Note: the PDK is modified. The flow below ran on IHP SG13G2 with a modified .lib file, in which the cells' delays, pin capacitances and power were randomly rescaled. The results are therefore not those of the original IHP SG13G2. The other PDK files (.lef, .gds, wire RC) are unchanged.

### src/rtl/controle_soneca_pkg.sv
// -----------------------------------------------------------------------------
// controle_soneca_pkg
//   Shared definitions for the alarm-session sequencer: state width,
//   state encodings and default timing parameters.
//   Optional feature macro used by the top: ALARME_FDS_EN.
// -----------------------------------------------------------------------------
package controle_soneca_pkg;

    localparam int ESTADO_W = 2;

    // Encodings are visible on the estado debug port, so they are fixed.
    typedef enum logic [ESTADO_W-1:0] {
        OCIOSO  = 2'd0,
        TOCANDO = 2'd1,
        SONECA  = 2'd2,
        FIM     = 2'd3
    } estado_t;

    localparam int RING_CYCLES_DEF   = 16;
    localparam int SNOOZE_CYCLES_DEF = 32;
    localparam int MAX_SONECAS_DEF   = 3;
    localparam int CW_DEF            = 8;

endpackage

### src/rtl/controle_soneca_contador_ciclos.sv
// -----------------------------------------------------------------------------
// contador_ciclos
//   CW-bit interval counter with synchronous clear and enable. match flags
//   that the count equals the terminal value selected by the caller.
// Ports
//   clock     in   system clock
//   reset     in   synchronous reset, active-low
//   clr       in   clear count to zero (has priority over en)
//   en        in   increment count
//   terminal  in   CW  value compared against the count
//   match     out  count == terminal
// -----------------------------------------------------------------------------
module contador_ciclos #(
    parameter int CW = 8
) (
    input  logic          clock,
    input  logic          reset,
    input  logic          clr,
    input  logic          en,
    input  logic [CW-1:0] terminal,
    output logic          match
);

    logic [CW-1:0] cnt;

    // NOTE: sequential state is always updated with non-blocking assignments
    // so every register samples values from before the clock edge.
    always_ff @(posedge clock) begin
        if (!reset) begin
            cnt <= '0;
        end else if (clr) begin
            cnt <= '0;
        end else if (en) begin
            cnt <= cnt + 1'b1;
        end
    end

    assign match = (cnt == terminal);

endmodule

### src/rtl/controle_soneca.sv
// -----------------------------------------------------------------------------
// controle_soneca
//   Alarm-session sequencer. An alarme rising edge starts a session that
//   rings the buzzer, allows a limited number of snoozes and ends with a
//   one-cycle desligar pulse on stop or ring timeout.
// Ports
//   clock           in   system clock, rising edge
//   reset           in   synchronous reset, active-low
//   alarme          in   alarm-time-reached level; rising edge starts a session
//   dia_util        in   1 = working day
//   soneca          in   snooze pulse (debounced)
//   parar           in   stop pulse (debounced)
//   campainha       out  buzzer enable (state TOCANDO)
//   desligar        out  one-cycle session-end pulse (state FIM)
//   estado          out  2  current state
//   sonecas_usadas  out  2  snoozes taken in current session
// Configuration
//   ALARME_FDS_EN defined  : sessions also start on non-working days, and
//                            such sessions allow no snoozes.
//   ALARME_FDS_EN undefined: alarm edges with dia_util==0 are ignored.
// -----------------------------------------------------------------------------
module controle_soneca
    import controle_soneca_pkg::*;
#(
    parameter int RING_CYCLES   = RING_CYCLES_DEF,
    parameter int SNOOZE_CYCLES = SNOOZE_CYCLES_DEF,
    parameter int MAX_SONECAS   = MAX_SONECAS_DEF,
    parameter int CW            = CW_DEF
) (
    input  logic                clock,
    input  logic                reset,
    input  logic                alarme,
    input  logic                dia_util,
    input  logic                soneca,
    input  logic                parar,
    output logic                campainha,
    output logic                desligar,
    output logic [ESTADO_W-1:0] estado,
    output logic [1:0]          sonecas_usadas
);

    localparam logic [1:0]    MAX_S     = 2'(MAX_SONECAS);
    localparam logic [CW-1:0] TERM_RING = CW'(RING_CYCLES - 1);
    localparam logic [CW-1:0] TERM_SNZ  = CW'(SNOOZE_CYCLES - 1);

    estado_t       estado_q;
    estado_t       estado_d;
    logic [1:0]    sonecas_q;
    logic [1:0]    limite;
    logic          alarme_q;
    logic          inicio;
    logic          cnt_clr;
    logic          cnt_en;
    logic          cnt_match;
    logic [CW-1:0] terminal;

    // NOTE: alarme_q deliberately has no reset branch: it keeps following
    // alarme while reset is held, so a level that stays high across a reset
    // is not mistaken for a fresh rising edge afterwards.
    always_ff @(posedge clock) begin
        alarme_q <= alarme;
    end

`ifdef ALARME_FDS_EN
    logic [1:0] limite_q;

    assign inicio = alarme & ~alarme_q;
    assign limite = limite_q;

    // Snooze allowance is fixed when the session starts.
    always_ff @(posedge clock) begin
        if (!reset) begin
            limite_q <= MAX_S;
        end else if (estado_q == OCIOSO && inicio) begin
            limite_q <= dia_util ? MAX_S : 2'd0;
        end
    end
`else
    assign inicio = alarme & ~alarme_q & dia_util;
    assign limite = MAX_S;
`endif

    // Next-state decision, shared by the state register and the counter
    // controls so both always agree on when a transition happens.
    // NOTE: every variable gets a default first, so no latch is inferred.
    always_comb begin
        estado_d = estado_q;
        unique case (estado_q)
            OCIOSO: begin
                if (inicio) estado_d = TOCANDO;
            end
            TOCANDO: begin
                if (parar)                               estado_d = FIM;
                else if (soneca && (sonecas_q < limite)) estado_d = SONECA;
                else if (cnt_match)                      estado_d = FIM;
            end
            SONECA: begin
                if (parar)          estado_d = FIM;
                else if (cnt_match) estado_d = TOCANDO;
            end
            FIM: begin
                estado_d = OCIOSO;
            end
            default: estado_d = OCIOSO;
        endcase
    end

    // The count restarts on every state change, so it never wraps.
    assign cnt_clr  = (estado_d != estado_q);
    assign cnt_en   = !cnt_clr && (estado_q == TOCANDO || estado_q == SONECA);
    assign terminal = (estado_q == SONECA) ? TERM_SNZ : TERM_RING;

    contador_ciclos #(
        .CW (CW)
    ) u_contador (
        .clock    (clock),
        .reset    (reset),
        .clr      (cnt_clr),
        .en       (cnt_en),
        .terminal (terminal),
        .match    (cnt_match)
    );

    always_ff @(posedge clock) begin
        if (!reset) begin
            estado_q  <= OCIOSO;
            sonecas_q <= 2'd0;
        end else begin
            estado_q <= estado_d;
            if (estado_q == OCIOSO && inicio) begin
                sonecas_q <= 2'd0;
            end else if (estado_q == TOCANDO && estado_d == SONECA) begin
                sonecas_q <= sonecas_q + 2'd1;
            end
        end
    end

    assign campainha      = (estado_q == TOCANDO);
    assign desligar       = (estado_q == FIM);
    assign estado         = estado_q;
    assign sonecas_usadas = sonecas_q;

endmodule

### config.mk
export PLATFORM = ihp-sg13g2
export DESIGN_NAME = controle_soneca
export DESIGN_NICKNAME = d
export VERILOG_FILES = /design/src/rtl/controle_soneca_pkg.sv /design/src/rtl/controle_soneca_contador_ciclos.sv /design/src/rtl/controle_soneca.sv
export SDC_FILE = /design/constraint.sdc
export NUM_CORES = 1
export LEC_CHECK = 0
export ABC_AREA = 1
export BUFFER_PORTS_ARGS = -buffer_cell sg13g2_buf_2
export CAP_MARGIN = 25
export CORE_MARGIN = 20
export CORE_UTILIZATION = 35
export CTS_CLUSTER_SIZE = 4
export DETAILED_ROUTE_END_ITERATION = 6
export LIB_FILES = /design/modified/sg13g2_stdcell_typ_1p20V_25C.lib
export PLACE_DENSITY = 0.61
export SLEW_MARGIN = 20
export SYNTH_ARGS = -nofsm -noshare
export SYNTH_HDL_FRONTEND = slang
export SYNTH_SLANG_ARGS = --single-unit
### constraint.sdc
create_clock -name clock -period 1.74 [get_ports clock]
set_input_delay 0.348 -clock clock [delete_from_list [all_inputs] [get_ports clock]]
set_output_delay 0.348 -clock clock [all_outputs]
set_load 0.05 [all_outputs]
### ihp-sg13g2_excerpts/config.mk
# Excerpt of ihp-sg13g2/config.mk
# A value set with ?= is a default, which the design's own settings replace.
export DONT_USE_CELLS += \
sg13g2_lgcp_1 \
sg13g2_sighold \
sg13g2_slgcp_1 \
sg13g2_dfrbp_2
export IO_PLACER_V ?= Metal2
export IO_PLACER_H ?= Metal3
export CORE_MARGIN ?= 17.5
export PLACE_DENSITY ?= 0.65
export MIN_ROUTING_LAYER    ?= Metal2
export MAX_ROUTING_LAYER    ?= Metal5
### ihp-sg13g2_excerpts/tech.lef
# Excerpt of ihp-sg13g2/lef/sg13g2_tech.lef
LAYER Metal2
  TYPE ROUTING ;
  DIRECTION VERTICAL ;
  PITCH 0.48 ;
  WIDTH 0.20 ;
END Metal2
LAYER Metal3
  TYPE ROUTING ;
  DIRECTION HORIZONTAL ;
  PITCH 0.42 ;
  WIDTH 0.20 ;
END Metal3
LAYER Metal4
  TYPE ROUTING ;
  DIRECTION VERTICAL ;
  PITCH 0.48 ;
  WIDTH 0.20 ;
END Metal4
LAYER Metal5
  TYPE ROUTING ;
  DIRECTION HORIZONTAL ;
  PITCH 0.42 ;
  WIDTH 0.20 ;
END Metal5
# Excerpt of ihp-sg13g2/lef/sg13g2_stdcell.lef
SITE CoreSite
  CLASS CORE ;
  SIZE 0.48 BY 3.78 ;
END CoreSite
### ihp-sg13g2_excerpts/setRC.tcl
# Excerpt of ihp-sg13g2/setRC.tcl
# kohm/um and pF/um, for estimates until the routed wires are extracted.
set_layer_rc -layer Metal2 -resistance 2.53519E-03 -capacitance 1.69121E-04
set_layer_rc -layer Metal3 -resistance 1.54329E-03 -capacitance 1.82832E-04
set_layer_rc -layer Metal4 -resistance 6.31424E-04 -capacitance 1.66454E-04
set_layer_rc -layer Metal5 -resistance 6.84051E-04 -capacitance 8.57431E-05
set_wire_rc -signal -resistance 2.07259E-03 -capacitance 1.73072E-04
set_wire_rc -clock -resistance 2.48603E-03 -capacitance 1.44812E-04
### ihp-sg13g2_excerpts/modified/cells.lib
/* modified .lib: these are not the original PDK's values */
/* Excerpt of the modified library that the flow read. Cells: for some kinds of gate, the type with
   the most total area after synthesis of the first run. It also covers part of the worst setup path
   after layout of the first run. Some of that path's arcs have their delay table, with only the
   index points near the path's slews and loads. The other tables are samples, cut to their first
   index points. Everything else is left out. */
/* /design/modified/sg13g2_stdcell_typ_1p20V_25C.lib (modified) */
library (sg13g2_stdcell_typ_1p20V_25C) {
  delay_model : table_lookup;
  capacitive_load_unit (1,pf);
  leakage_power_unit : "1pW";
  time_unit : "1ns";
  voltage_unit : "1V";
  input_threshold_pct_fall : 50;
  input_threshold_pct_rise : 50;
  nom_voltage : 1.2;
  output_threshold_pct_fall : 50;
  output_threshold_pct_rise : 50;
  slew_lower_threshold_pct_fall : 20;
  slew_lower_threshold_pct_rise : 20;
  slew_upper_threshold_pct_fall : 80;
  slew_upper_threshold_pct_rise : 80;
  power_lut_template (POWER_7x7ds1) {
    variable_1 : input_transition_time;
    variable_2 : total_output_net_capacitance;
  }
  lu_table_template (TIMING_DELAY_7x7ds1) {
    variable_1 : input_net_transition;
    variable_2 : total_output_net_capacitance;
  }
  power_lut_template (passive_POWER_7x1ds1) {
    variable_1 : input_transition_time;
  }
  cell (sg13g2_a21oi_1) {
    area : 9.072;
    cell_leakage_power : 54.949;
    pin (Y) {
      direction : "output";
      function : "!((A1*A2)+B1)";
      max_capacitance : 0.3;
      timing () {
        related_pin : "A1";
        timing_sense : negative_unate;
        timing_type : combinational;
        cell_rise (TIMING_DELAY_7x7ds1) {
          index_1 ("0.0186, 0.0966, 0.174");
          index_2 ("0.001, 0.0234, 0.039");
          values ( \
            "0.0455029, 0.173342, 0.260674", \
            "0.0704684, 0.204827, 0.29257", \
            "0.0841345, 0.231298, 0.320158" \
          );
        }
      }
    }
    pin (A1) {
      direction : "input";
      capacitance : 0.00289336;
    }
    pin (A2) {
      direction : "input";
      capacitance : 0.00292751;
    }
    pin (B1) {
      direction : "input";
      capacitance : 0.00276316;
    }
  }
  cell (sg13g2_and2_2) {
    area : 10.8864;
    cell_leakage_power : 103.057;
    pin (X) {
      direction : "output";
      function : "(A*B)";
      max_capacitance : 0.6;
      timing () {
        related_pin : "A";
        timing_sense : positive_unate;
        timing_type : combinational;
        cell_rise (TIMING_DELAY_7x7ds1) {
          index_1 ("0.0186, 0.0966");
          index_2 ("0.001, 0.0468");
          values ( \
            "0.0689478, 0.134322", \
            "0.0994913, 0.165572" \
          );
        }
      }
    }
    pin (A) {
      direction : "input";
      capacitance : 0.00368103;
    }
    pin (B) {
      direction : "input";
      capacitance : 0.00370217;
    }
  }
  cell (sg13g2_dfrbpq_1) {
    area : 48.9888;
    cell_leakage_power : 321.625;
    pin (Q) {
      direction : "output";
      function : "IQ";
      max_capacitance : 0.3;
      timing () {
        related_pin : "CLK";
        timing_sense : non_unate;
        timing_type : rising_edge;
        cell_rise (TIMING_DELAY_7x7ds1) {
          index_1 ("0.0186, 0.0966");
          index_2 ("0.0234, 0.039, 0.0648, 0.108");
          values ( \
            "0.146227, 0.174816, 0.22225, 0.301147", \
            "0.171403, 0.200068, 0.247266, 0.326216" \
          );
        }
      }
    }
    pin (CLK) {
      direction : "input";
      capacitance : 0.00354519;
      internal_power () {
        rise_power (passive_POWER_7x1ds1) {
          index_1 ("0.0186, 0.0966, 0.174");
          values ( \
            "0.012041, 0.0116199, 0.0116487" \
          );
        }
      }
    }
    pin (D) {
      direction : "input";
      capacitance : 0.00181711;
    }
    pin (RESET_B) {
      direction : "input";
      capacitance : 0.00651092;
    }
    ff (IQ,IQN) {
      clear : "RESET_B'";
      clocked_on : "CLK";
      next_state : "D";
    }
  }
  cell (sg13g2_inv_1) {
    area : 5.4432;
    cell_leakage_power : 28.9815;
    pin (Y) {
      direction : "output";
      function : "!(A)";
      max_capacitance : 0.3;
    }
    pin (A) {
      direction : "input";
      capacitance : 0.00418648;
    }
  }
  cell (sg13g2_inv_2) {
    area : 7.2576;
    pin (Y) {
      direction : "output";
      function : "!(A)";
      max_capacitance : 0.6;
      timing () {
        related_pin : "A";
        timing_sense : negative_unate;
        timing_type : combinational;
        cell_fall (TIMING_DELAY_7x7ds1) {
          index_1 ("0.0186, 0.0966, 0.174");
          index_2 ("0.001, 0.0468, 0.078");
          values ( \
            "0.0193791, 0.0802669, 0.118895", \
            "0.0383243, 0.131319, 0.173645", \
            "0.0481177, 0.169333, 0.219085" \
          );
        }
      }
    }
    pin (A) {
      direction : "input";
      capacitance : 0.00828532;
    }
  }
  cell (sg13g2_inv_4) {
    area : 10.8864;
    pin (Y) {
      direction : "output";
      function : "!(A)";
      max_capacitance : 1.2;
      timing () {
        related_pin : "A";
        timing_sense : negative_unate;
        timing_type : combinational;
        cell_fall (TIMING_DELAY_7x7ds1) {
          index_1 ("0.0186, 0.0966, 0.174");
          index_2 ("0.001, 0.0936");
          values ( \
            "0.0182164, 0.080768", \
            "0.0358179, 0.131798", \
            "0.044726, 0.169822" \
          );
        }
      }
    }
    pin (A) {
      direction : "input";
      capacitance : 0.0163828;
    }
  }
  cell (sg13g2_nand2_1) {
    area : 7.2576;
    cell_leakage_power : 35.7481;
    pin (Y) {
      direction : "output";
      function : "!(A*B)";
      max_capacitance : 0.3;
      internal_power () {
        related_pin : "B";
        rise_power (POWER_7x7ds1) {
          index_1 ("0.0186, 0.0966, 0.174");
          index_2 ("0.001, 0.0234, 0.039");
          values ( \
            "0.00182224, 0.00196007, 0.00193701", \
            "0.00167973, 0.0018329, 0.00183776", \
            "0.00178841, 0.00177529, 0.00180996" \
          );
        }
      }
    }
    pin (A) {
      direction : "input";
      capacitance : 0.00392486;
    }
    pin (B) {
      direction : "input";
      capacitance : 0.00405024;
    }
  }
  cell (sg13g2_nand2_2) {
    area : 10.8864;
    pin (Y) {
      direction : "output";
      function : "!(A*B)";
      max_capacitance : 0.6;
      timing () {
        related_pin : "B";
        timing_sense : negative_unate;
        timing_type : combinational;
        cell_rise (TIMING_DELAY_7x7ds1) {
          index_1 ("0.0186, 0.0966");
          index_2 ("0.001, 0.0468");
          values ( \
            "0.0159983, 0.0587111", \
            "0.0317023, 0.0867776" \
          );
        }
      }
    }
    pin (A) {
      direction : "input";
      capacitance : 0.0076046;
    }
    pin (B) {
      direction : "input";
      capacitance : 0.00776986;
    }
  }
  cell (sg13g2_nand3_1) {
    area : 9.072;
    pin (Y) {
      direction : "output";
      function : "!(A*B*C)";
      max_capacitance : 0.3;
      timing () {
        related_pin : "A";
        timing_sense : negative_unate;
        timing_type : combinational;
        cell_fall (TIMING_DELAY_7x7ds1) {
          index_1 ("0.0186, 0.0966");
          index_2 ("0.0234, 0.039");
          values ( \
            "0.117158, 0.177649", \
            "0.141103, 0.201938" \
          );
        }
      }
    }
    pin (A) {
      direction : "input";
      capacitance : 0.00391649;
    }
    pin (B) {
      direction : "input";
      capacitance : 0.00409291;
    }
    pin (C) {
      direction : "input";
      capacitance : 0.00405167;
    }
  }
  cell (sg13g2_nor2_1) {
    area : 7.2576;
    cell_leakage_power : 63.0219;
    pin (Y) {
      direction : "output";
      function : "!(A+B)";
      max_capacitance : 0.3;
      internal_power () {
        related_pin : "B";
        rise_power (POWER_7x7ds1) {
          index_1 ("0.0186, 0.0966, 0.174");
          index_2 ("0.001, 0.0234, 0.039");
          values ( \
            "0.00206115, 0.00244667, 0.00244898", \
            "0.00198418, 0.00221294, 0.00224572", \
            "0.00212636, 0.00219253, 0.0022101" \
          );
        }
      }
    }
    pin (A) {
      direction : "input";
      capacitance : 0.00434817;
    }
    pin (B) {
      direction : "input";
      capacitance : 0.00417426;
    }
  }
  cell (sg13g2_nor3_2) {
    area : 16.3296;
    pin (Y) {
      direction : "output";
      function : "!(A+B+C)";
      max_capacitance : 0.6;
      timing () {
        related_pin : "C";
        timing_sense : negative_unate;
        timing_type : combinational;
        cell_rise (TIMING_DELAY_7x7ds1) {
          index_1 ("0.0186, 0.0966, 0.174");
          index_2 ("0.001, 0.0468");
          values ( \
            "0.0361124, 0.19775", \
            "0.0542314, 0.220614", \
            "0.0653571, 0.244489" \
          );
        }
      }
    }
    pin (A) {
      direction : "input";
      capacitance : 0.00823636;
    }
    pin (B) {
      direction : "input";
      capacitance : 0.00822507;
    }
    pin (C) {
      direction : "input";
      capacitance : 0.00796775;
    }
  }
  cell (sg13g2_o21ai_1) {
    area : 9.072;
    cell_leakage_power : 56.988;
    pin (Y) {
      direction : "output";
      function : "!((A1+A2)*B1)";
      max_capacitance : 0.3;
      timing () {
        related_pin : "A1";
        timing_sense : negative_unate;
        timing_type : combinational;
        cell_rise (TIMING_DELAY_7x7ds1) {
          index_1 ("0.0186, 0.0966, 0.174");
          index_2 ("0.001, 0.0234, 0.039");
          values ( \
            "0.0715204, 0.239281, 0.354153", \
            "0.102023, 0.273954, 0.389129", \
            "0.121856, 0.303629, 0.419225" \
          );
        }
      }
    }
    pin (A1) {
      direction : "input";
      capacitance : 0.00407958;
    }
    pin (A2) {
      direction : "input";
      capacitance : 0.00404213;
    }
    pin (B1) {
      direction : "input";
      capacitance : 0.00388365;
    }
  }
  cell (sg13g2_tiehi) {
    area : 7.2576;
    cell_leakage_power : 31.9364;
    pin (L_HI) {
      direction : "output";
      function : "1";
    }
  }
  cell (sg13g2_xor2_1) {
    area : 14.5152;
    cell_leakage_power : 97.953;
    pin (X) {
      direction : "output";
      function : "(A^B)";
      max_capacitance : 0.3;
      timing () {
        related_pin : "A";
        timing_sense : non_unate;
        timing_type : combinational;
        cell_rise (TIMING_DELAY_7x7ds1) {
          index_1 ("0.0186, 0.0966, 0.174");
          index_2 ("0.001, 0.0234, 0.039");
          values ( \
            "0.0452192, 0.146814, 0.216395", \
            "0.0672515, 0.172301, 0.242109", \
            "0.0807345, 0.193755, 0.264148" \
          );
        }
      }
    }
    pin (A) {
      direction : "input";
      capacitance : 0.00666451;
    }
    pin (B) {
      direction : "input";
      capacitance : 0.00595731;
    }
  }
}
# results with the modified .lib
* Use of the excerpt's cells after synthesis of the first run
Cells by type:
- dfrbpq_1 | number 13, total area 636.9 um2
- nand2_1 | number 19, total area 137.9 um2
- nand3_1 | number 9, total area 81.6 um2
- nand2_2 | number 6, total area 65.3 um2
- nor2_1 | number 8, total area 58.1 um2
- xor2_1 | number 4, total area 58.1 um2
- inv_1 | number 7, total area 38.1 um2
- inv_4 | number 3, total area 32.7 um2
- nor3_2 | number 2, total area 32.7 um2
- inv_2 | number 3, total area 21.8 um2
- and2_2 | number 1, total area 10.9 um2
- a21oi_1 | number 1, total area 9.1 um2
- o21ai_1 | number 1, total area 9.1 um2
- tiehi | number 1, total area 7.3 um2
- types not in the excerpt (10) | number 22, total area 252.2 um2
- total | number 100, total area 1451.5 um2

* Slew, load and delay along the final worst setup path of the first run
With extracted wires. A load is pins plus wire; the timer also models wire resistance, so a delay can differ from the table's value at that load.
Launch: path kind register to register, launch clock arrival 0.1095 ns
Arc by arc:
- dfrbpq_1 | arc CLK->Q, edges rise->rise, input wire delay 0.0000 ns, input slew 0.0526 ns, fanout 6, load 0.0437 pF, arc delay 0.1943 ns
- nand2b_2 | arc A_N->Y, edges rise->rise, input wire delay 0.0002 ns, input slew 0.1200 ns, fanout 3, load 0.0198 pF, arc delay 0.0934 ns
- inv_2 | arc A->Y, edges rise->fall, input wire delay 0.0002 ns, input slew 0.0402 ns, fanout 2, load 0.0135 pF, arc delay 0.0436 ns
- nor2_2 | arc B->Y, edges fall->rise, input wire delay 0.0001 ns, input slew 0.0329 ns, fanout 6, load 0.0456 pF, arc delay 0.1326 ns
- inv_4 | arc A->Y, edges rise->fall, input wire delay 0.0005 ns, input slew 0.1558 ns, fanout 5, load 0.0277 pF, arc delay 0.0767 ns
- nand2_2 | arc B->Y, edges fall->rise, input wire delay 0.0001 ns, input slew 0.0545 ns, fanout 2, load 0.0133 pF, arc delay 0.0362 ns
- nand2_2 | arc A->Y, edges rise->fall, input wire delay 0.0001 ns, input slew 0.0292 ns, fanout 2, load 0.0127 pF, arc delay 0.0370 ns
- nand2_2 | arc A->Y, edges fall->rise, input wire delay 0.0000 ns, input slew 0.0338 ns, fanout 5, load 0.0246 pF, arc delay 0.0393 ns
- nand3_1 | arc A->Y, edges rise->fall, input wire delay 0.0001 ns, input slew 0.0419 ns, fanout 5, load 0.0294 pF, arc delay 0.1475 ns
- nor3_2 | arc C->Y, edges fall->rise, input wire delay 0.0002 ns, input slew 0.1669 ns, fanout 1, load 0.0036 pF, arc delay 0.0745 ns
At the end point: arrival time 0.9862 ns, data required time 1.7725 ns, slack 0.7863 ns

# results with the modified .lib
==> metrics.txt, run 1 <==
Design Area, Final 0.00167 sq mm; First-pass DRT Iterations 4; GPL Wtd Cong 0.500; Post-CTS Resized 0; worst vdd ir 3.29 mV; Routed Antenna Nets 0; cell area after synthesis 0.00145 sq mm; Die ar. 0.0109 sq mm; drt drc 0; Slew Limit Fails 0; Worst EP arrival 0.99 ns; Clock Tree Root buf_2; register bit total from synthesis 13; max_cap viols 0; Clk Latency, worst-skew pair 0.11 ns; hold_buf cts 0; RSZ-0062 raised after global routing false; CTS clk-pin slew, worst paths 0.06 ns; Cell variety after synth 24; critical path class flop to flop; placed instance count 123; Post-CTS Setup Inserts 0; sequential fraction of the synthesis area 43.9%; crit-path cells nand2b_2 -> inv_2 -> nor2_2 -> inv_4 -> nand2_2 -> nand2_2 -> nand2_2 -> nand3_1 -> nor3_2; Vias/cell 4.93; Bufs and invs on worst path 2; IO Count 12; Least-Margin Pin Slew 0.167 ns; Clock Skew 0.00328 ns; worst min path class flop to flop; vias in the first global route 690; die height 104 um; commonest non-fill, non-tap cells in the layout nand2_1 (19), buf_2 (14), dfrbpq_1 (13), tiehi (13), nand3_1 (9); DRT Wirelength 2140 um; Post-layout nets 134; DP Area 0.00164 sq mm; Slew HR 93.3%; CTS Buf Count 3; drt wl/cell 16.8 um; final hold vios 0; Worst Path Max Fanout 6; final setup TNS 0 ns; Fmax achieved 1050 MHz; leakage power 77.9 nW; Worst path top cell family by delay simple AND/OR/NAND/NOR gates; Tcrit/Tclk final 54.8%; status complete, no violations; GRT Overall Usage 3.04%; routed vias 626; Worst setup EP type flop; drt first-iter violations 19; Mapped Cells 100; Pwr Total 0.665 mW; Clock Path Buffers 2; CTS tree done; total gr overflow 0; Synth Area per Inst 14.5 sq um; Tmin final 0.954 ns; synth warn 1; most used cell, CP nand2_2; n_taps 0; first-pass GRT wire length 3690 um; Hold WS 0.254 ns; CP Launch Type flop; endpoints failing setup 0; setup slack, reg-to-reg 0.79 ns; crit-path max cell delay 0.19 ns; clock sinks 13; row cnt 16; Area Growth Syn to Fin 15.1%; most common cell after layout, fill and taps aside nand2_1; max-fanout violation count 0; layout cell share with drive strength beyond 1 28.3%; Starting Density 37.6%; CP max-delay cell dfrbpq_1; H-tree levels 1; initial antenna violation count 0; port bufs 11; largest net degree at the start of global routing 8; post-route insts no fill 127; Worst Path Required 1.77 ns; pwr/cell area 398 mW/mm^2; HPWL Detailed 1780 um; Core Region 0.00386 sq mm; chip width 104 um; ant diodes 0
-- routing by layer --
metal	wire length [um]	vias up	track usage [%]
Metal1	-	365	-
Metal2	1130	254	7.56
Metal3	973	7	4.96
Metal4	32	0	0
Metal5	0	-	0
-- Yosys cell counts --
library cell | n | area (sq um)
xor2_1 | 4 | 58.1
a21oi_1 | 1 | 9.07
nor2b_2 | 1 | 12.7
nor3_2 | 2 | 32.7
o21ai_1 | 1 | 9.07
nand4_1 | 3 | 32.7
tiehi | 1 | 7.26
inv_1 | 7 | 38.1
nand2_1 | 19 | 138
nor3_1 | 2 | 18.1
nand2b_2 | 3 | 43.5
nand2b_1 | 3 | 27.2
xnor2_1 | 2 | 29.0
inv_4 | 3 | 32.7
nor2_1 | 8 | 58.1
dfrbpq_1 | 13 | 637
nor2_2 | 2 | 21.8
nand2_2 | 6 | 65.3
and2_2 | 1 | 10.9
inv_2 | 3 | 21.8
nand3b_1 | 1 | 12.7
nand3_1 | 9 | 81.6
nor2b_1 | 4 | 36.3
inv_8 | 1 | 18.1
-- registers in the layout, indices dropped and copies added (netlist names) --
signal          cells
sonecas_usadas      2
alarme_q            1
u_contador.cnt      8
estado              2
-- power by group --
group          switching, mW  internal (mW)  total, mW
Sequential           0.00967          0.455      0.465
Combinational         0.0583         0.0314     0.0897
Clock                 0.0722         0.0383      0.111
-- worst min-delay path, cell delays in order (launching register included) --
cell and delay [ns]:
dfrbpq_1 0.13, a21oi_1 0.07, nor3_2 0.04
-- stage by stage --
step                util [%]  setup WS [ns]
floorplan                  -          0.700
global placement        42.4          0.783
detailed placement      42.4          0.774
CTS                     43.3          0.772
global route            43.3          0.695
finish                  43.3          0.786
-- cell families after synthesis --
| family | Yosys count | share of synthesized area [%] |
|---|---|---|
| buffers and inverters | 14 | 7.63 |
| AND/OR/NAND/NOR | 64 | 40.7 |
| XOR/XNOR | 6 | 6.00 |
| AO/OA/AOI/OAI | 2 | 1.25 |
| flip-flops | 13 | 43.9 |
| other | 1 | 0.500 |
-- layout make-up --
cell class / count / area, sq um
clock inverter: 1 / 5.44
sequential: 13 / 637
multi-input combinational: 72 / 697
fill: 255 / 2190
inverter: 14 / 111
clock buffer: 3 / 27.2
timing repair buffer: 11 / 99.8
tie: 13 / 94.3
-- path summary, 6_finish.rpt --
kind / end / from / cells past startpoint
worst min register to register: u_contador.cnt[1] / u_contador.cnt[1] / 2
worst max register to register: u_contador.cnt[1] / estado[0] / 9
worst min-delay path: u_contador.cnt[1] / u_contador.cnt[1] / 2
worst max-delay path: u_contador.cnt[1] / estado[0] / 9
No activity file was read; power rests on OpenSTA's default activity.
==> run 2, diff against run 1 <==
==> constraint.sdc (replaced) <==
create_clock -name clock -period 0.9 [get_ports clock]
set_input_delay 0.18 -clock clock [delete_from_list [all_inputs] [get_ports clock]]
set_output_delay 0.18 -clock clock [all_outputs]
set_load 0.05 [all_outputs]
# results with the modified .lib
==> run 2 against run 1 <==
Net effect: clock power is 96% higher; non-clock buffer count up 15; setup slack got worse by 0.76 ns; count of clock-buffer cells in the layout stayed put; fmax increased by 9.1%; hold slack worse by 0.13 ns; register-to-register slack worse by 0.76 ns; design area grew 9.3%; critical path depth grew 4; sequential share of layout area is 2.8 points lower; power increased by 100%; first-iteration DRC count rose by 89%.
==> metrics.txt, run 2 (synthesis results as in run 1) <==
r2r endpoint u_contador.cnt[3]; max_cap viols 0 (unchanged); PnR worst setup slack 0.0257 ns (-0.761 ns); logic gate share of total power 16.2% (+2.7 points); drt first-iter violations 36 (+17); Clock Tree Root buf_2; CTS Buf Count 3 (unchanged); wire length on Metal4 49 um (+53%); FF+latch area 646 sq um (+1.4%); final setup TNS 0 ns (unchanged); Starting Density 37.6% (unchanged); R2R cell count 13 (+4); placed instance count 128 (+4.1%); Area Growth Syn to Fin 25.9%; Worst setup EP type flop; largest net degree at the start of global routing 8 (unchanged); Worst Path Required 0.95 ns (-0.82 ns); drt wl/cell 17.5 um (+4.0%); hold_buf cts 0 (unchanged); Tmin final 0.874 ns (-0.0794 ns); total gr overflow 0 (unchanged); Switching Share 22.0% (+0.89 points); critical path class flop to flop; max-fanout violation count 0 (unchanged); Tcrit/Tclk final 97.1% (+42 points); Worst EP arrival 0.92 ns (-0.07 ns); Hold WS 0.120 ns (-0.134 ns); GPL Wtd Cong 0.453 (-9.3%); chip width 104 um (unchanged); CP Launch Type flop; CTS clk-pin slew, worst paths 0.06 ns (about the same); CTS tree done; row cnt 16 (unchanged); DR WL Metal3 939 um (-3.5%); clock sinks 13 (unchanged); GRT Overall Usage 3.35% (+0.31 points); initial antenna violation count 0 (unchanged); post-route insts no fill 142 (+12%); commonest non-fill, non-tap cells in the layout nand2_1 (16), buf_2 (14), tiehi (13), buf_1 (13); most common cell after layout, fill and taps aside nand2_1; leakage power 73.7 nW (-5.3%); vias in the first global route 717 (+3.9%); most flop-heavy register u_contador.cnt; worst vdd ir 2.97 mV (-9.7%); routed vias 692 (+11%); status complete, no violations; Pwr Total 1.33 mW (+100%); n_taps 0 (unchanged); pwr/cell area 730 mW/mm^2 (+83%); Worst Path Max Fanout 5 (-1); RSZ-0062 raised after global routing true; IO Count 12 (unchanged); worst hold start alarme; worst reg2reg path startpoint estado[0]; First-pass DRT Iterations 3 (-1); Die ar. 0.0109 sq mm (unchanged); endpoints failing setup 0 (unchanged); final hold vios 0 (unchanged); dpl ws 0.0132 ns (-0.761 ns); filler instances 258 (+1.2%); area taken by multi-input logic gates 719 sq um (+3.1%); worst min path class input port to flop; Fmax achieved 1140 MHz (+9.1%); Hold Path End alarme_q; Clock Skew 0.00400 ns (+0.000726 ns); Clk Latency, worst-skew pair 0.12 ns (about the same); ant diodes 0 (unchanged); Clk pwr share 16.4% (-0.2 points); Post-layout nets 149 (+11%); H-tree levels 1 (unchanged); DRT Wirelength 2480 um (+16%); Routed Antenna Nets 0 (unchanged); Slew HR 94.4% (+1.0 points); Least-Margin Pin Slew 0.141 ns (-0.0258 ns); Clock Path Buffers 2 (unchanged); sequential power share 67.4% (-2.5 points); drt drc 0 (unchanged); HPWL Detailed 1870 um (+4.7%); die height 104 um (unchanged); Vias/cell 4.87 (-1.1%); Metal2 WL 1490 um (+32%); setup slack, reg-to-reg 0.03 ns (-0.76 ns); layout cell share with drive strength beyond 1 35.2% (+6.9 points); Largest register FFs 8 (unchanged); Psw 0.293 mW (+110%); first-pass GRT wire length 4010 um (+8.6%); port bufs 11 (unchanged); Slew Limit Fails 0 (unchanged); Internal 1.04 mW (+98%); Core Region 0.00386 sq mm (unchanged); hold path cells 1 (-1)
run 2: changes by cell type in the layout (fill, tap and decap cells not counted), moves of 3 or more:
| cell | change |
|---|---|
| nand2_2 | +3 |
| dfrbpq_1 | -5 |
| nand2_1 | -3 |
| dfrbpq_2 | +5 |
| buf_1 | +13 |
run 2: layout make-up:
type,count,share of cell area [%]
multi-input cells,72,39.3
flip-flops and latches,13,35.4
repair buffers,26,12.2
inverters,14,6.16
tie cells,13,5.16
clock buffers,3,1.49
clock inverters,1,0.298
run 2: stage by stage:
| stage | util (%) | cell area (sq um) |
|---|---|---|
| 2_1_floorplan | - | 1540 |
| 3_3_place_gp | 43.5 | 1680 |
| 5_1_grt | 47.3 | 1830 |
| 6_report | 47.3 | 1830 |
| 3_5_place_dp | 43.5 | 1680 |
| 4_1_cts | 44.7 | 1730 |
run 2: critical path, cell delays in order, from the launching register on:
cell      delay, ns
dfrbpq_2       0.15
nand2b_2       0.09
nand2_2        0.03
nand2_1        0.04
nand3_1        0.05
buf_1          0.05
nand3_1        0.07
nand2_2        0.04
nand2_2        0.05
inv_4          0.05
nand3_1        0.06
buf_4          0.06
nor2b_1        0.06
nor2_1         0.03
run 2: power groups by stage:
stage / clock, mW / sequential (mW) / combinational, mW
after floorplan: 0 / 0.922 / 0.125
after global placement: 0 / 0.910 / 0.180
after detailed placement: 0 / 0.911 / 0.182
after CTS: 0.236 / 0.895 / 0.189
after global routing: 0.256 / 0.898 / 0.235
final: 0.218 / 0.899 / 0.216
run 2: how the worst max path moves through the flow:
stage / startpoint / to / cells after the start
after CTS: u_contador.cnt[0] / sonecas_usadas[1] / 11
after floorplan: estado[0] / u_contador.cnt[7] / 8
after global routing: estado[0] / u_contador.cnt[3] / 13
after global placement: estado[0] / u_contador.cnt[1] / 12
after detailed placement: estado[0] / u_contador.cnt[1] / 11
final: estado[0] / u_contador.cnt[3] / 13
run 2: timing repair:
item | 4_1_cts | 5_1_grt
pin swaps | 1 | 5
setup endpoints to repair | 2 | 9
resized for setup | 0 | 10
setup buffers | 1 | 9
run 2: routing by layer:
layer | vias to the layer above | global-route usage, % | share of wire [%]
Metal1 | 393 | - | -
Metal2 | 287 | 9.55 | 60
Metal3 | 12 | 4.55 | 38
Metal4 | 0 | 0 | 2.0
Metal5 | - | 0 | 0
==> run 3, diff against run 2 <==
--- a/config.mk
+++ b/config.mk
@@ -7,7 +7,6 @@
 export LEC_CHECK = 0
 export ABC_AREA = 1
 export BUFFER_PORTS_ARGS = -buffer_cell sg13g2_buf_2
-export CAP_MARGIN = 25
 export CORE_MARGIN = 20
 export CORE_UTILIZATION = 35
 export CTS_CLUSTER_SIZE = 4
==> constraint.sdc (replaced) <==
create_clock -name clock -period 0.85 [get_ports clock]
set_input_delay 0.17 -clock clock [delete_from_list [all_inputs] [get_ports clock]]
set_output_delay 0.17 -clock clock [all_outputs]
set_load 0.05 [all_outputs]
# results with the modified .lib
==> run 3 against run 2 <==
Net effect: setup slack got worse by 0.013 ns; count of clock-buffer cells in the layout unchanged; largest cell class unchanged; power increased by 6.8%; global-route usage decreased by 0.18 points; die area unchanged; critical endpoint is now sonecas_usadas[1]; core utilization increased by 1.5 points; cell count increased by 4.2%; first-iteration DRC count decreased by 11%; wire length decreased by 0.52%.
==> metrics.txt, run 3 (synthesis results as in run 1) <==
first-pass GRT wire length 3870 um (-3.6%); Worst Path Required 0.90 ns (-0.05 ns); Die ar. 0.0109 sq mm (unchanged); endpoints failing setup 0 (unchanged); Worst Path Max Fanout 2 (-3); Bufs and invs on worst path 3 (unchanged); max_cap viols 0 (unchanged); crit-path max cell delay 0.13 ns (-0.02 ns); DRT Wirelength 2470 um (-0.52%); crit-path cells nand3_1 -> nor2b_2 -> nand3_1 -> buf_2 -> nand3_1 -> nand2_2 -> inv_2 -> nand3_1 -> nand2b_2 -> nand2b_2 -> nand2_2 -> inv_2; Vias/cell 4.78 (-1.8%); most used cell, CP nand3_1; Slew Limit Fails 0 (unchanged); Fmax achieved 1190 MHz (+4.4%); most common cell after layout, fill and taps aside buf_2; crit path from u_contador.cnt[2]; initial antenna violation count 0 (unchanged); Routed Antenna Nets 0 (unchanged); RSZ-0062 raised after global routing true; Final Util 48.8% (+1.5 points); R2R cell count 12 (-1); worst vdd ir 3.81 mV (+28%); port bufs 11 (unchanged); Tmin final 0.837 ns (-0.0371 ns); Hold WS 0.109 ns (-0.0107 ns); CP Capture Point sonecas_usadas[1]; First-pass DRT Iterations 4 (+1); status complete, no violations; CTS clk-pin slew, worst paths 0.06 ns (about the same); Tcrit/Tclk final 98.5% (+1.4 points); drt wl/cell 16.7 um (-4.6%); most flop-heavy register u_contador.cnt; pwr/cell area 756 mW/mm^2 (+3.6%); Largest register FFs 8 (unchanged); leakage power 72.9 nW (-1.1%); final setup TNS 0 ns (unchanged); Clock Path Buffers 2 (unchanged); largest net degree at the start of global routing 8 (unchanged); r2r endpoint sonecas_usadas[1]; CTS Buf Count 3 (unchanged); Clock Tree Root buf_2; clock sinks 13 (unchanged); critical path class flop to flop; IO Count 12 (unchanged); total gr overflow 0 (unchanged); PnR worst setup slack 0.0128 ns (-0.0129 ns); commonest non-fill, non-tap cells in the layout buf_2 (17), nand2_1 (15), buf_1 (15); die height 104 um (unchanged); n_taps 0 (unchanged); layout cell share with drive strength beyond 1 35.8% (+0.60 points); hold_buf cts 0 (unchanged); CTS tree done; final hold vios 0 (unchanged); Slew HR 95.0% (+0.63 points); Starting Density 37.6% (unchanged); Area Growth Syn to Fin 29.8%; dpl ws 0.000193 ns (-0.0130 ns); GRT Overall Usage 3.17% (-0.18 points); Core Region 0.00386 sq mm (unchanged); chip width 104 um (unchanged); critical path depth 12 (-1); drt drc 0 (unchanged); routed vias 708 (+2.3%); CP Launch Type flop; row cnt 16 (unchanged); Least-Margin Pin Slew 0.125 ns (-0.0157 ns); ant diodes 0 (unchanged); drt first-iter violations 32 (-11%); HPWL Detailed 1870 um (+0.27%); H-tree levels 1 (unchanged); Worst setup EP type flop; DP Area 0.00171 sq mm (+1.8%); setup slack, reg-to-reg 0.01 ns (about the same); Post-layout nets 155 (+4.0%); worst reg2reg path startpoint u_contador.cnt[2]; Clock Skew 0.00291 ns (-0.00109 ns); CP max-delay cell dfrbpq_1; Worst EP arrival 0.88 ns (-0.04 ns); worst min path class input port to flop; vias in the first global route 699 (-2.5%); Design Area, Final 0.00188 sq mm (+3.1%); Clk Latency, worst-skew pair 0.12 ns (about the same); Worst path top cell family by delay simple AND/OR/NAND/NOR gates; filler instances 254 (-1.6%); GPL Wtd Cong 0.453 (unchanged); max-fanout violation count 0 (unchanged)
==> run 3: cell types whose count changed in the layout (fill, tap and decap cells not counted), sizes merged <==
cell / delta
buf: +6
==> run 3: layout make-up <==
cell class | instances | area, sq um | area share (%)
Tie cell | 13 | 94.3 | 5.01
Clock inverter | 1 | 5.44 | 0.289
Clock buffer | 3 | 27.2 | 1.45
Inverter | 14 | 111 | 5.88
Sequential cell | 13 | 644 | 34.2
Multi-Input combinational cell | 72 | 722 | 38.3
Timing Repair Buffer | 32 | 279 | 14.8
==> run 3: worst min-delay path by stage <==
stage,from,endpoint,cells after the start
after floorplan,alarme,alarme_q,0
after global placement,alarme,alarme_q,1
after detailed placement,alarme,alarme_q,1
after CTS,alarme,alarme_q,1
after global routing,alarme,alarme_q,1
final,alarme,alarme_q,1
==> run 3: report_power, final <==
part           switching (mW)  internal, mW
Combinational           0.142        0.0975
Clock                   0.160        0.0787
Sequential             0.0132         0.934
==> run 3: worst register-to-register path: cells and delay by family, from the launching register on <==
| kind | cells | stage delay (ns) |
|---|---|---|
| buf+inv | 3 | 0.13 |
| simple gates | 9 | 0.51 |
| flops | 1 | 0.13 |
==> run 3: timing repair <==
item / CTS / global route
setup buffers: 1 / 11
pin swaps: 2 / 9
gates resized for setup: 0 / 13
setup endpoints to repair: 6 / 11
==> run 3: metal layers <==
metal | track usage, % | vias to the layer above | share of wire [%] | routed length [um]
Metal1 | - | 404 | - | -
Metal2 | 8.96 | 286 | 59 | 1450
Metal3 | 4.35 | 18 | 37 | 915
Metal4 | 0 | 0 | 4.0 | 100
Metal5 | 0 | - | 0 | 0
==> run 3: through the flow <==
| stage | std cells | power, mW |
|---|---|---|
| 5_1_grt | 148 | 1.48 |
| 2_1_floorplan | 112 | 1.11 |
| 3_5_place_dp | 132 | 1.16 |
| 6_report | 148 | 1.42 |
| 3_3_place_gp | 132 | 1.16 |
| 4_1_cts | 137 | 1.40 |
